--- src/rtl/three_input_gate_sweep_v_pkg.sv ---
// Shared definitions for the three-input gate sweep sequencer and its golden lookup.
package three_input_gate_sweep_v_pkg;

    // Gate select codes as seen on the gate's i_code input.
    localparam logic [1:0] CODE_XOR  = 2'b00;
    localparam logic [1:0] CODE_NAND = 2'b01;
    localparam logic [1:0] CODE_NOR  = 2'b10;
    localparam logic [1:0] CODE_XNOR = 2'b11;

    // Expected truth table; bit index = {code, a, b, c}.
    localparam logic [31:0] GOLDEN_TT = 32'h69017F96;

    localparam int unsigned NUM_VECTORS = 32;
    localparam logic [4:0]  LAST_IDX    = 5'd31;
    localparam logic [5:0]  MAX_ERRS    = 6'd32;

    typedef enum logic [1:0] {
        StIdle   = 2'b00,
        StSettle = 2'b01,
        StSample = 2'b10,
        StDone   = 2'b11
    } sweep_state_e;

endpackage

--- src/rtl/three_input_gate_sweep_v_if.sv ---
// Signal bundle between the sweep sequencer and its host plus gate-under-test.
interface three_input_gate_sweep_v_if;

    logic        i_start;
    logic        o_a;
    logic        o_b;
    logic        o_c;
    logic [1:0]  o_code;
    logic        i_f;
    logic        o_busy;
    logic        o_done;
    logic [31:0] o_result;
    logic [5:0]  o_err_cnt;
    logic        o_pass;

    // Sequencer side.
    modport master (
        input  i_start,
        input  i_f,
        output o_a,
        output o_b,
        output o_c,
        output o_code,
        output o_busy,
        output o_done,
        output o_result,
        output o_err_cnt,
        output o_pass
    );

    // Host / gate side.
    modport slave (
        output i_start,
        output i_f,
        input  o_a,
        input  o_b,
        input  o_c,
        input  o_code,
        input  o_busy,
        input  o_done,
        input  o_result,
        input  o_err_cnt,
        input  o_pass
    );

endinterface

--- src/rtl/three_input_gate_ref_v.sv ---
// Combinational golden lookup: vector index {code,a,b,c} -> expected gate output.
module three_input_gate_ref_v
    import three_input_gate_sweep_v_pkg::*;
(
    input  logic [4:0] idx,
    output logic       expected
);

    assign expected = GOLDEN_TT[idx];

endmodule

--- src/rtl/three_input_gate_sweep_v.sv ---
// Exhaustive self-test sequencer for three_input_gate_v: drives all 32 vectors,
// captures the truth table and counts mismatches against the golden model.
module three_input_gate_sweep_v
    import three_input_gate_sweep_v_pkg::*;
#(
    parameter int unsigned SETTLE_CYCLES = 1
) (
    input  logic                            i_clk,
    input  logic                            i_rst,
    three_input_gate_sweep_v_if.master      bus
);

    localparam logic [3:0] SETTLE_LOAD = 4'(SETTLE_CYCLES);
    localparam bit         NO_SETTLE   = (SETTLE_CYCLES == 0);

    sweep_state_e state_q, state_d;
    logic [4:0]   idx_q, idx_d;
    logic [3:0]   settle_q, settle_d;
    logic [4:0]   vec_q, vec_d;
    logic         busy_q, busy_d;
    logic         done_q, done_d;
    logic [31:0]  result_q, result_d;
    logic [5:0]   err_q, err_d;
    logic         pass_q, pass_d;
    logic         expected;

    three_input_gate_ref_v u_ref (
        .idx      (idx_q),
        .expected (expected)
    );

    // Next-state and registered-output logic for the sweep FSM.
    always_comb begin
        state_d  = state_q;
        idx_d    = idx_q;
        settle_d = settle_q;
        result_d = result_q;
        err_d    = err_q;
        pass_d   = pass_q;
        done_d   = 1'b0;

        case (state_q)
            StIdle: begin
                if (bus.i_start) begin
                    result_d = '0;
                    err_d    = '0;
                    idx_d    = '0;
                    settle_d = SETTLE_LOAD;
                    state_d  = NO_SETTLE ? StSample : StSettle;
                end
            end
            StSettle: begin
                settle_d = settle_q - 4'd1;
                if (settle_d == 4'd0) begin
                    state_d = StSample;
                end
            end
            StSample: begin
                result_d[idx_q] = bus.i_f;
                // Saturate defensively; 32 vectors cannot exceed MAX_ERRS anyway.
                if ((bus.i_f != expected) && (err_q != MAX_ERRS)) begin
                    err_d = err_q + 6'd1;
                end
                if (idx_q == LAST_IDX) begin
                    state_d = StDone;
                end else begin
                    idx_d    = idx_q + 5'd1;
                    settle_d = SETTLE_LOAD;
                    state_d  = NO_SETTLE ? StSample : StSettle;
                end
            end
            StDone: begin
                done_d  = 1'b1;
                pass_d  = (err_q == 6'd0);
                state_d = StIdle;
            end
            default: state_d = StIdle;
        endcase

        // Gate inputs track the index only while busy; parked at zero otherwise.
        busy_d = (state_d == StSettle) || (state_d == StSample);
        vec_d  = busy_d ? idx_d : 5'd0;
    end

    // State and output registers; reset clears every output immediately.
    always_ff @(posedge i_clk or posedge i_rst) begin
        if (i_rst) begin
            state_q  <= StIdle;
            idx_q    <= '0;
            settle_q <= '0;
            vec_q    <= '0;
            busy_q   <= 1'b0;
            done_q   <= 1'b0;
            result_q <= '0;
            err_q    <= '0;
            pass_q   <= 1'b0;
        end else begin
            state_q  <= state_d;
            idx_q    <= idx_d;
            settle_q <= settle_d;
            vec_q    <= vec_d;
            busy_q   <= busy_d;
            done_q   <= done_d;
            result_q <= result_d;
            err_q    <= err_d;
            pass_q   <= pass_d;
        end
    end

    assign bus.o_code    = vec_q[4:3];
    assign bus.o_a       = vec_q[2];
    assign bus.o_b       = vec_q[1];
    assign bus.o_c       = vec_q[0];
    assign bus.o_busy    = busy_q;
    assign bus.o_done    = done_q;
    assign bus.o_result  = result_q;
    assign bus.o_err_cnt = err_q;
    assign bus.o_pass    = pass_q;

endmodule
--- src/flat_wrapper.sv ---
// flat-port wrapper written by rule: the top's interface ports become plain ports
module three_input_gate_sweep_v_flat import three_input_gate_sweep_v_pkg::*;
#(
    parameter int unsigned SETTLE_CYCLES = 1
)
  (i_clk, i_rst, bus_i_start, bus_i_f, bus_o_a, bus_o_b, bus_o_c, bus_o_code, bus_o_busy, bus_o_done, bus_o_result, bus_o_err_cnt, bus_o_pass);
  three_input_gate_sweep_v_if bus_i ();
  input  logic i_clk;
  input  logic i_rst;
  input wire logic [$bits(bus_i.i_start)-1:0] bus_i_start;
  input wire logic [$bits(bus_i.i_f)-1:0] bus_i_f;
  output wire logic [$bits(bus_i.o_a)-1:0] bus_o_a;
  output wire logic [$bits(bus_i.o_b)-1:0] bus_o_b;
  output wire logic [$bits(bus_i.o_c)-1:0] bus_o_c;
  output wire logic [$bits(bus_i.o_code)-1:0] bus_o_code;
  output wire logic [$bits(bus_i.o_busy)-1:0] bus_o_busy;
  output wire logic [$bits(bus_i.o_done)-1:0] bus_o_done;
  output wire logic [$bits(bus_i.o_result)-1:0] bus_o_result;
  output wire logic [$bits(bus_i.o_err_cnt)-1:0] bus_o_err_cnt;
  output wire logic [$bits(bus_i.o_pass)-1:0] bus_o_pass;
  assign bus_i.i_start = bus_i_start;
  assign bus_i.i_f = bus_i_f;
  assign bus_o_a = bus_i.o_a;
  assign bus_o_b = bus_i.o_b;
  assign bus_o_c = bus_i.o_c;
  assign bus_o_code = bus_i.o_code;
  assign bus_o_busy = bus_i.o_busy;
  assign bus_o_done = bus_i.o_done;
  assign bus_o_result = bus_i.o_result;
  assign bus_o_err_cnt = bus_i.o_err_cnt;
  assign bus_o_pass = bus_i.o_pass;
  three_input_gate_sweep_v #(.SETTLE_CYCLES(SETTLE_CYCLES)) u_core (.i_clk(i_clk), .i_rst(i_rst), .bus(bus_i));
endmodule
--- config.mk ---
export PLATFORM = ihp-sg13g2
export DESIGN_NAME = three_input_gate_sweep_v_flat
export DESIGN_NICKNAME = d
export VERILOG_FILES = /design/src/rtl/three_input_gate_sweep_v_pkg.sv /design/src/rtl/three_input_gate_sweep_v_if.sv /design/src/rtl/three_input_gate_ref_v.sv /design/src/rtl/three_input_gate_sweep_v.sv /design/src/flat_wrapper.sv
export SDC_FILE = /design/constraint.sdc
export NUM_CORES = 1
export LEC_CHECK = 0
export BUFFER_PORTS_ARGS = -buffer_cell sg13g2_buf_2
export CORE_ASPECT_RATIO = 0.6
export CORE_MARGIN = 20
export CORE_UTILIZATION = 51
export DETAILED_ROUTE_END_ITERATION = 12
export GPL_TIMING_DRIVEN = 1
export PLACE_DENSITY_LB_ADDON = 0.25
export SLEW_MARGIN = 15
export SYNTH_ARGS = -nofsm -noshare
export SYNTH_HDL_FRONTEND = slang
export SYNTH_HIERARCHICAL = 1
export SYNTH_SLANG_ARGS = --single-unit
--- constraint.sdc ---
create_clock -name i_clk -period 1.5 [get_ports i_clk]
set_input_delay 0.225 -clock i_clk [delete_from_list [all_inputs] [get_ports i_clk]]
set_output_delay 0.225 -clock i_clk [all_outputs]
set_load 0.005 [all_outputs]
Yosys cells after proc, flatten, opt, wreduce, memory -nomap -nowiden:

Memories as Yosys holds them, arrays and structs flattened.
Cells that the tools add are included.

* flip-flop bits (word level): 57
* bits in latches: 0
* RAM bits: 0
* ROM bits: 32
* input bits: 4
* output and inout port bits: 46
* logic and storage cells: 58
* memories: 1

* add/sub/neg operators: 3
* multipliers: 0
* div/mod/pow operators: 0
* magnitude comparators: 2
* equal/unequal tests: 11
* shift operators: 0
* muxes and demuxes: 21
* bitwise gates (word level): 0
* reductions and logical operators: 11

Memories
* (name not given): depth 32, width 1, read ports 1, clocked after memory_dff 0, wr ports 0, line three_input_gate_ref_v.sv:9 `assign expected = GOLDEN_TT[idx];`

Operators by type and width (count)
* case mux 32 bit (2 select lines): 1
* bitwise mux 32 bit: 1
* 2-to-1 mux 32 bit: 1
* 2-to-1 mux 5 bit: 3
* 2-to-1 mux 6 bit: 2
* case mux 4 bit (3 select lines): 1
* case mux 6 bit (2 select lines): 1
* case mux 5 bit (2 select lines): 1
* 2-to-1 mux 4 bit: 2
* case mux 2 bit (4 select lines): 1
* adder 6 x 1 -> 6 bit, second input constant: 1
* equality test 2 bit, second input constant: 3
* zero test 6 bit: 1
* less-than comparator 5 x 6 -> 1 bit, second input constant: 1
* 2-to-1 mux 2 bit: 3
* inequality test 6 bit, second input constant: 1
* AND reduction 3 bit: 2
* adder 5 x 1 -> 5 bit, second input constant: 1
* demux 1 bit (select 5 bit): 1
* equality test 5 bit, second input constant: 1
* >= comparator 5 x 1 -> 1 bit, second input constant: 1
* equality test 2 x 1 -> 1 bit, second input constant: 2
* zero test 4 bit: 1
* inequality test 2 bit, second input constant: 2
* other kinds (10): 13

Longest topological paths before layout:

Gate-level depths: netlist of run 1.

* word-level depth: 7
* mapped depth: 8
* depth with buffers taken out: 7

By module:

The synthesis of run 1 kept the hierarchy.

Modules (own cells, without submodules)
* three_input_gate_sweep_v: instances 1, cells each 290, area each 5247.0 um^2, seq. area each 2792.4 um^2
* three_input_gate_ref_v: instances 1, cells each 13, area each 127.0 um^2, seq. area each 0.0 um^2

Worst setup path before layout of run 1:

Ideal clock, no wire load.

* path type: flip-flop to flip-flop
* start: reg u_core.idx_q[4]
* end: reg u_core.err_q[3], in the netlist u_core/bus.o_err_cnt[3]
* setup time: 128 ps
* arrival time: 1128 ps
* data required time: 1372 ps
* slack: 244 ps
* stages on the path, launching flop included: 9
* path buffers: 1
* clock period less this slack: 1256 ps
* cell sequence: dfrbpq_1 -> or3_1 -> a21oi_1 -> a221oi_1 -> nand2b_1 -> a221oi_1 -> buf_2 -> nand4_1 -> a22oi_1

* longest elaborated chain between the ends: 6

Ends and longest elaborated chain
* start, declared: line three_input_gate_sweep_v.sv:17 `logic [4:0] idx_q, idx_d;`
* start signal, assigned: line three_input_gate_sweep_v.sv:99 `idx_q <= idx_d;`
* memory (32 x 1 bit)
* 2-to-1 mux 1 bit (implied by the code): line three_input_gate_ref_v.sv:9
* via u_core.expected: line three_input_gate_sweep_v.sv:25 `logic expected;`
* inequality test 1 bit: line three_input_gate_sweep_v.sv:61 `if ((bus.i_f != expected) && (err_q != MAX_ERRS)) begin`
* logical AND 1 bit: line three_input_gate_sweep_v.sv:61
* inequality test 2 x 1 -> 1 bit (no line)
* AND reduction 3 bit (no line)
* end signal, assigned: line three_input_gate_sweep_v.sv:105 `err_q <= err_d;`
* end, declared: line three_input_gate_sweep_v.sv:23 `logic [5:0] err_q, err_d;`

The timed path passes the listed nets, and every way through them passes these cells. The select of a mux whose other input is x is not followed.
A chain may end at the register's enable or synchronous reset.

Worst setup path in the final report of run 1:

* start: reg u_core.idx_q[1]
* end: reg u_core.err_q[3], in the netlist u_core/bus.o_err_cnt[3]

The elaborated chain is that of the path after synthesis.

==> results of run 1 <==
## worst max-delay path: cells and delay by family, from the launching register on
kind	cells	cell delay [ns]
DFF	1	0.20
and+or+nand+nor	2	0.23
buffers and inverters	3	0.35
AOI/OAI and AO/OA	3	0.48
## layout make-up
class                   count  share of cell area
inverters                  13             0.01113
clock buffers              17             0.06166
flip-flops and latches     57              0.4396
multi-input cells         218              0.3586
repair buffers             89              0.1230
clock inverters             7            0.005995
## placed cells by master (no fill, tap or decap), drive strengths merged
cell type,n
and2,5
or2,1
inv,20
a21oi,9
or3,2
a22oi,6
and3,3
a21o,6
nand3,6
nand3b,3
o21ai,17
buf,106
nor4,6
nor2,34
nor3,13
nor2b,39
a221oi,2
nand2b,12
nand4,2
mux2,30
xnor2,1
dfrbpq,57
nand2,21
## routing by layer
metal	GRT usage	vias to the layer above	part of all wire
Metal1	-	1263	-
Metal2	0.1535	1083	0.48
Metal3	0.1295	32	0.50
Metal4	0	0	0.018
Metal5	0	-	0
## cells by family (layout without fill, tap and decap cells)
group | count (synthesis) | count (layout) | synth area share
AND/OR/NAND/NOR | 147 | 147 | 0.2444
flip-flops | 57 | 57 | 0.5196
AO/OA/AOI/OAI | 40 | 40 | 0.07559
multiplexers | 30 | 30 | 0.1013
buffers and inverters | 28 | 126 | 0.05638
XOR/XNOR | 1 | 1 | 0.002701
## registers in the layout, summed over array words and instances, names as in the netlist
signal	flops
u_core/bus.o_result	32
u_core/bus.o_err_cnt	6
u_core/idx_q	5
u_core/vec_q	5
u_core/settle_q	4
u_core/state_q	2
u_core/bus.o_busy	1
u_core/bus.o_done	1
u_core/bus.o_pass	1
## worst max path at each step
stage               depth (start not counted)                 endpoint            start
floorplan                                   1        u_core/bus.o_busy            i_rst
global placement                            8  u_core/bus.o_err_cnt[3]  u_core/idx_q[2]
detailed placement                          8  u_core/bus.o_err_cnt[3]  u_core/idx_q[2]
CTS                                         8  u_core/bus.o_err_cnt[3]  u_core/idx_q[2]
global route                                8  u_core/bus.o_err_cnt[3]  u_core/idx_q[1]
finish                                      8  u_core/bus.o_err_cnt[3]  u_core/idx_q[1]
## what timing repair did
item	CTS	global route
setup endpoints to repair	0	6
setup buffers	0	3
resized for setup	0	2
## power groups by stage
| stage | Sequential [mW] | Clock [mW] | Combinational, mW |
|---|---|---|---|
| floorplan | 2.52 | 0 | 0.723 |
| global placement | 2.53 | 0 | 0.921 |
| detailed placement | 2.54 | 0 | 0.949 |
| CTS | 2.52 | 1.28 | 0.954 |
| global route | 2.54 | 1.35 | 1.06 |
| finish | 2.52 | 1.26 | 0.957 |
==> results by group, run 1 <==
Timing
  – Fmax: 717.5 MHz
  – Total negative setup slack: 0 ns
  – RSZ-0062 raised after global routing: false
  – Max-slew violations: 0
  – Least-Margin Pin Slew: 0.2969 ns
  – Final worst slack: 0.1063 ns
  – Final setup violation count: 0
  – Max-fanout violation count: 1
  – Post-Route Skew: 0.003643 ns
  – Tightest hold margin: 0.1067 ns
  – Period utilisation layout: 0.9291
  – Slew headroom: 0.8816
  – Final Hold Violating Endpoints: 0
  – Tmin final: 1.394 ns

Worst setup path
  – Crit Path Category: reg -> reg
  – R2r startpoint: u_core/idx_q[1]
  – Worst-path maximum fanout: 7
  – R2R cell count: 8
  – CP max stage cell: a221oi_1
  – Critical path launch point type: register
  – Worst reg-to-reg setup slack: 0.11 ns
  – Required time worst endpoint: 1.70 ns
  – CP peak stage delay: 0.23 ns
  – WP data arrival: 1.59 ns
  – Crit. End Element: register
  – Crit Reg-Reg Endpoint: u_core/bus.o_err_cnt[3]
  – CP most frequent cell: a221oi_1
  – Cells along the critical path: buf_1, inv_1, a221oi_1, nand2b_1, a221oi_1, buf_2, nand4_1, a22oi_1

Cells and area
  – Layout area overhead: 18.26%
  – Final Core Density: 0.6369
  – FF+latch area: 2794 sq um
  – Ant diodes: 0
  – Share of cells above drive strength 1: 0.2095
  – Post-route cell area: 6356 sq um
  – Fillcell total: 513
  – Fin nets: 400
  – Multi-input gate area: 2279 sq um
  – Post-route insts no fill: 401

Run status
  – Violated checks: fanout limit
  – Status: complete, but fails checks

Route
  – Metal2 Wirelength: 4810 um
  – Final wirelength: 10040 um
  – Final antenna-violating net count: 0
  – DRT Pass-1 Iters: 4
  – Vias: 2378
  – Metal3 Routed Length: 5048 um
  – Wire per inst: 25.05 um
  – Drc violations: 0
  – DR vias/cell: 5.930
  – DR WL Metal4: 185 um
  – DRT iter0 DRCs: 102

Floorplanning
  – # Taps: 0
  – Initial Util: 0.5385
  – Die area: 20620 sq um
  – Site row count: 20
  – Overall die width: 172.5 um
  – Core ar.: 9979 sq um
  – IO Pins: 50
  – Die height: 119.5 um

Power
  – Power density cells: 745.7 nW/um^2
  – Clock power share: 0.266
  – Psw: 1.129 mW
  – Overall Power: 4.740 mW
  – Leak pwr: 264.9 nW
  – Peak supply drop: 6.176 mV
  – Combinational share of power: 0.202
  – Switch share: 0.2383
  – Cell Int Power: 3.610 mW
  – Sequential Power Share: 0.532

Synthesis
  – Commonest cells in the netlist: dfrbpq_1 (57), nor2b_1 (38), nor2_1 (33)
  – Mapped Cells: 303
  – Sequential share of the synthesized area: 0.5196
  – Synth Register Bits: 57
  – Synth area leaders: dfrbpq_1 (52%), mux2_1 (10%), nor2b_1 (6.4%)
  – Mapped cell area: 5374 sq um
  – Ys Warns: 5
  – Synth Net Count: 307
  – Post-synth top area cell: dfrbpq_1
  – Synth top area share: 0.5196
  – Top_reg_cell synth: dfrbpq_1
  – Distinct cells, synth: 33
  – Count leader, synth: dfrbpq_1
  – Syn_area_per_cell: 17.74 sq um

CTS
  – CTS tree: built
  – Worst skew pair latency: 0.33 ns
  – Max Buffers Root-to-Sink: 2
  – Clk slew on worst S/H paths: 0.03 ns
  – Clock sink count: 57
  – CTS buffer count: 17
  – H-tree levels: 4
  – Root cell of the clock tree: buf_4
  – Cts hold-fix bufs: 0

Placement
  – Dpl cell area: 5900 sq um
  – DP HPWL: 7720 um
  – Placed cells: 374
  – Worst slack, placed: 0.04452 ns
  – I/O Buffers: 49
  – GPL Wtd Cong: 0.5015

Global route
  – GRT overflow: 0
  – Vias in the first global route: 2510
  – First-pass GRT wire length: 15910 um
  – Initial antenna violation count: 0
  – Largest net degree at the start of global routing: 17
  – Tot GR Track Use: 0.07024

Hold path
  – Hold Crit Depth: 3
  – Hold_sp: bus_i_f
  – Worst min-delay path endpoint: u_core/bus.o_result[31]
  – Hold WC Path Type: in -> reg

Run
  – Total of max-cap violations: 0
(Power assumes the default switching activity.)
==> inputs of run 2 (changes only) <==
Settings changed: CORE_UTILIZATION 51 to 52, CTS_BUF_LIST set to sg13g2_buf_4 sg13g2_buf_8, TNS_END_PERCENT set to 10.
==> run 2 against run 1 <==
  * The run still ends with fanout limit unresolved
  * Critical path depth grew 1
  * Via count rose by 1.0%
  * Sequential share of layout area is essentially flat
  * Sequential power about the same
  * Combinational power decreased by 2.8%
  * Power fell by 0.40%
  * Register-to-register slack got worse by 0.02 ns
  * Worst hold slack improved by 0.025 ns
  * Die area is 1.4% lower
  * Critical path type unchanged
==> results by group, run 2 (synthesis gave the netlist of run 1 again) <==
Run status
  – Status: complete, but fails checks (unchanged)
  – Violated checks: fanout limit (unchanged)

Global route
  – GRT overflow: 0 (unchanged)
  – First-pass GRT wire length: 15670 um (was 15910 um)
  – Vias in the first global route: 2501 (was 2510)
  – Tot GR Track Use: 0.06863 (was 0.07024)
  – Largest net degree at the start of global routing: 17 (unchanged)
  – Initial antenna violation count: 0 (unchanged)

Worst setup path
  – Required time worst endpoint: 1.71 ns (was 1.70 ns)
  – Critical path launch point type: register (unchanged)
  – WP data arrival: 1.63 ns (was 1.59 ns)
  – Crit. End Element: register (unchanged)
  – Crit Path Category: reg -> reg (unchanged)
  – Worst-path maximum fanout: 7 (unchanged)

Power
  – Power density cells: 744.0 nW/um^2 (was 745.7 nW/um^2)
  – Leak pwr: 255.6 nW (was 264.9 nW)
  – Peak supply drop: 7.381 mV (was 6.176 mV)
  – Overall Power: 4.720 mW (was 4.740 mW)

Run
  – Total of max-cap violations: 0 (unchanged)

Route
  – Wire per inst: 24.88 um (was 25.05 um)
  – DR vias/cell: 5.975 (was 5.930)
  – Vias: 2402 (was 2378)
  – Final antenna-violating net count: 0 (unchanged)
  – Final wirelength: 10000 um (was 10040 um)
  – Metal2 Wirelength: 4765 um (was 4810 um)
  – DRT Pass-1 Iters: 4 (unchanged)
  – DRT iter0 DRCs: 93 (was 102)
  – Drc violations: 0 (unchanged)
  – Metal3 Routed Length: 5064 um (was 5048 um)
  – DR WL Metal4: 173 um (was 185 um)

Timing
  – Post-Route Skew: 0.003958 ns (was 0.003643 ns)
  – Final Hold Violating Endpoints: 0 (unchanged)
  – Max-fanout violation count: 1 (unchanged)
  – Max-slew violations: 0 (unchanged)
  – Least-Margin Pin Slew: 0.2938 ns (was 0.2969 ns)
  – Period utilisation layout: 0.9445 (was 0.9291)
  – Final setup violation count: 0 (unchanged)
  – Slew headroom: 0.8828 (was 0.8816)
  – Fmax: 705.8 MHz (was 717.5 MHz)
  – Total negative setup slack: 0 ns (unchanged)
  – RSZ-0062 raised after global routing: false (unchanged)
  – Tmin final: 1.417 ns (was 1.394 ns)

Cells and area
  – Layout area overhead: 18.06% (was 18.26%)
  – Commonest non-fill, non-tap cells in the layout: dfrbpq_1 (57), buf_2 (53), nor2b_1 (38), buf_1 (35), nor2_1 (33) (was buf_2 (57), dfrbpq_1 (56), nor2b_1 (38), nor2_1 (33))
  – Flip-flop count of the largest register after layout: 32 (unchanged)
  – Ant diodes: 0 (unchanged)
  – Share of cells above drive strength 1: 0.1965 (was 0.2095)
  – Commonest non-fill, non-tap cell in the layout: dfrbpq_1 (was buf_2)
  – Fillcell total: 522 (was 513)
  – Multi-input gate area: 2279 sq um (unchanged)
  – Fin nets: 401 (was 400)
  – FF+latch area: 2792 sq um (was 2794 sq um)
  – Final Core Density: 0.6405 (was 0.6369)

Placement
  – I/O Buffers: 49 (unchanged)
  – GPL Wtd Cong: 0.4891 (was 0.5015)
  – DP HPWL: 7727 um (was 7720 um)

CTS
  – CTS buffer count: 17 (unchanged)
  – Clk slew on worst S/H paths: 0.03 ns (about the same)
  – H-tree levels: 4 (unchanged)
  – Max Buffers Root-to-Sink: 2 (unchanged)
  – Clock sink count: 57 (unchanged)
  – Worst skew pair latency: 0.33 ns (about the same)
  – Cts hold-fix bufs: 0 (unchanged)
  – CTS tree: built (unchanged)
  – Root cell of the clock tree: buf_4 (unchanged)

Floorplanning
  – Die height: 118.7 um (was 119.5 um)
  – Initial Util: 0.5425 (was 0.5385)
  – Overall die width: 171.2 um (was 172.5 um)
  – Core ar.: 9907 sq um (was 9979 sq um)
  – # Taps: 0 (unchanged)
  – Die area: 20330 sq um (was 20620 sq um)
  – Site row count: 20 (unchanged)
  – IO Pins: 50 (unchanged)

Hold path
  – Hold WC Path Type: in -> reg (unchanged)
==> run 2: cell type report <==
cell class,count,share of cell area
Sequential cell,57,0.4401
Multi-Input combinational cell,218,0.3592
Timing Repair Buffer,90,0.1218
Clock buffer,17,0.06177
Inverter,13,0.01115
Clock inverter,7,0.006005
==> run 2: per-stage QoR <==
| step | hold slack [ns] | cell area [sq um] | instances | worst slack (ns) |
|---|---|---|---|---|
| after CTS | 0.1240 | 6336 | 401 | 0.04757 |
| final | 0.1319 | 6345 | 402 | 0.08322 |
| after global placement | 0.2920 | 5906 | 377 | 0.1481 |
| after floorplan | 0.2844 | 5374 | 303 | 0.06793 |
| after global routing | 0.1241 | 6345 | 402 | 0.02001 |
| after detailed placement | 0.2958 | 5906 | 377 | 0.06279 |
==> run 2: timing repair <==
action	in CTS	in global routing
setup buffers	0	1
gates resized for setup	0	1
endpoints found under the setup margin	0	4
hold endpoints to repair	0	0
==> run 2: worst max-delay path: stages (launching register included) <==
cell and delay, ns:
dfrbpq_1 0.24, or3_1 0.12, a21oi_1 0.07, a221oi_1 0.22
nand2b_1 0.11, a221oi_1 0.15, buf_2 0.14, buf_1 0.11
and2_1 0.10, a21o_1 0.06
==> run 2: metal layers <==
metal / global-route usage / share of wire / vias up
Metal1: - / - / 1267
Metal2: 0.1551 / 0.48 / 1102
Metal3: 0.1221 / 0.51 / 33
Metal4: 0.0006803 / 0.017 / 0
Metal5: 0 / 0 / -
==> run 2: worst paths after layout <==
kind | startpoint | endpoint | slack, ns | depth (start not counted)
worst max register to register | u_core/idx_q[3] | u_core/bus.o_err_cnt[5] | 0.08 | 9
worst max-delay path | u_core/idx_q[3] | u_core/bus.o_err_cnt[5] | 0.08 | 9
worst min-delay path | bus_i_f | u_core/bus.o_result[12] | 0.13 | 3
min in group asynchronous | i_rst | u_core/settle_q[3] | 0.23 | 2
worst min register to register | u_core/bus.o_pass | u_core/bus.o_pass | 0.30 | 2
max in group asynchronous | i_rst | u_core/bus.o_result[21] | 0.90 | 4
==> run 2: power by group <==
group / switching (mW) / internal (mW)
logic: 0.529 / 0.401
clock network: 0.446 / 0.815
registers: 0.151 / 2.38
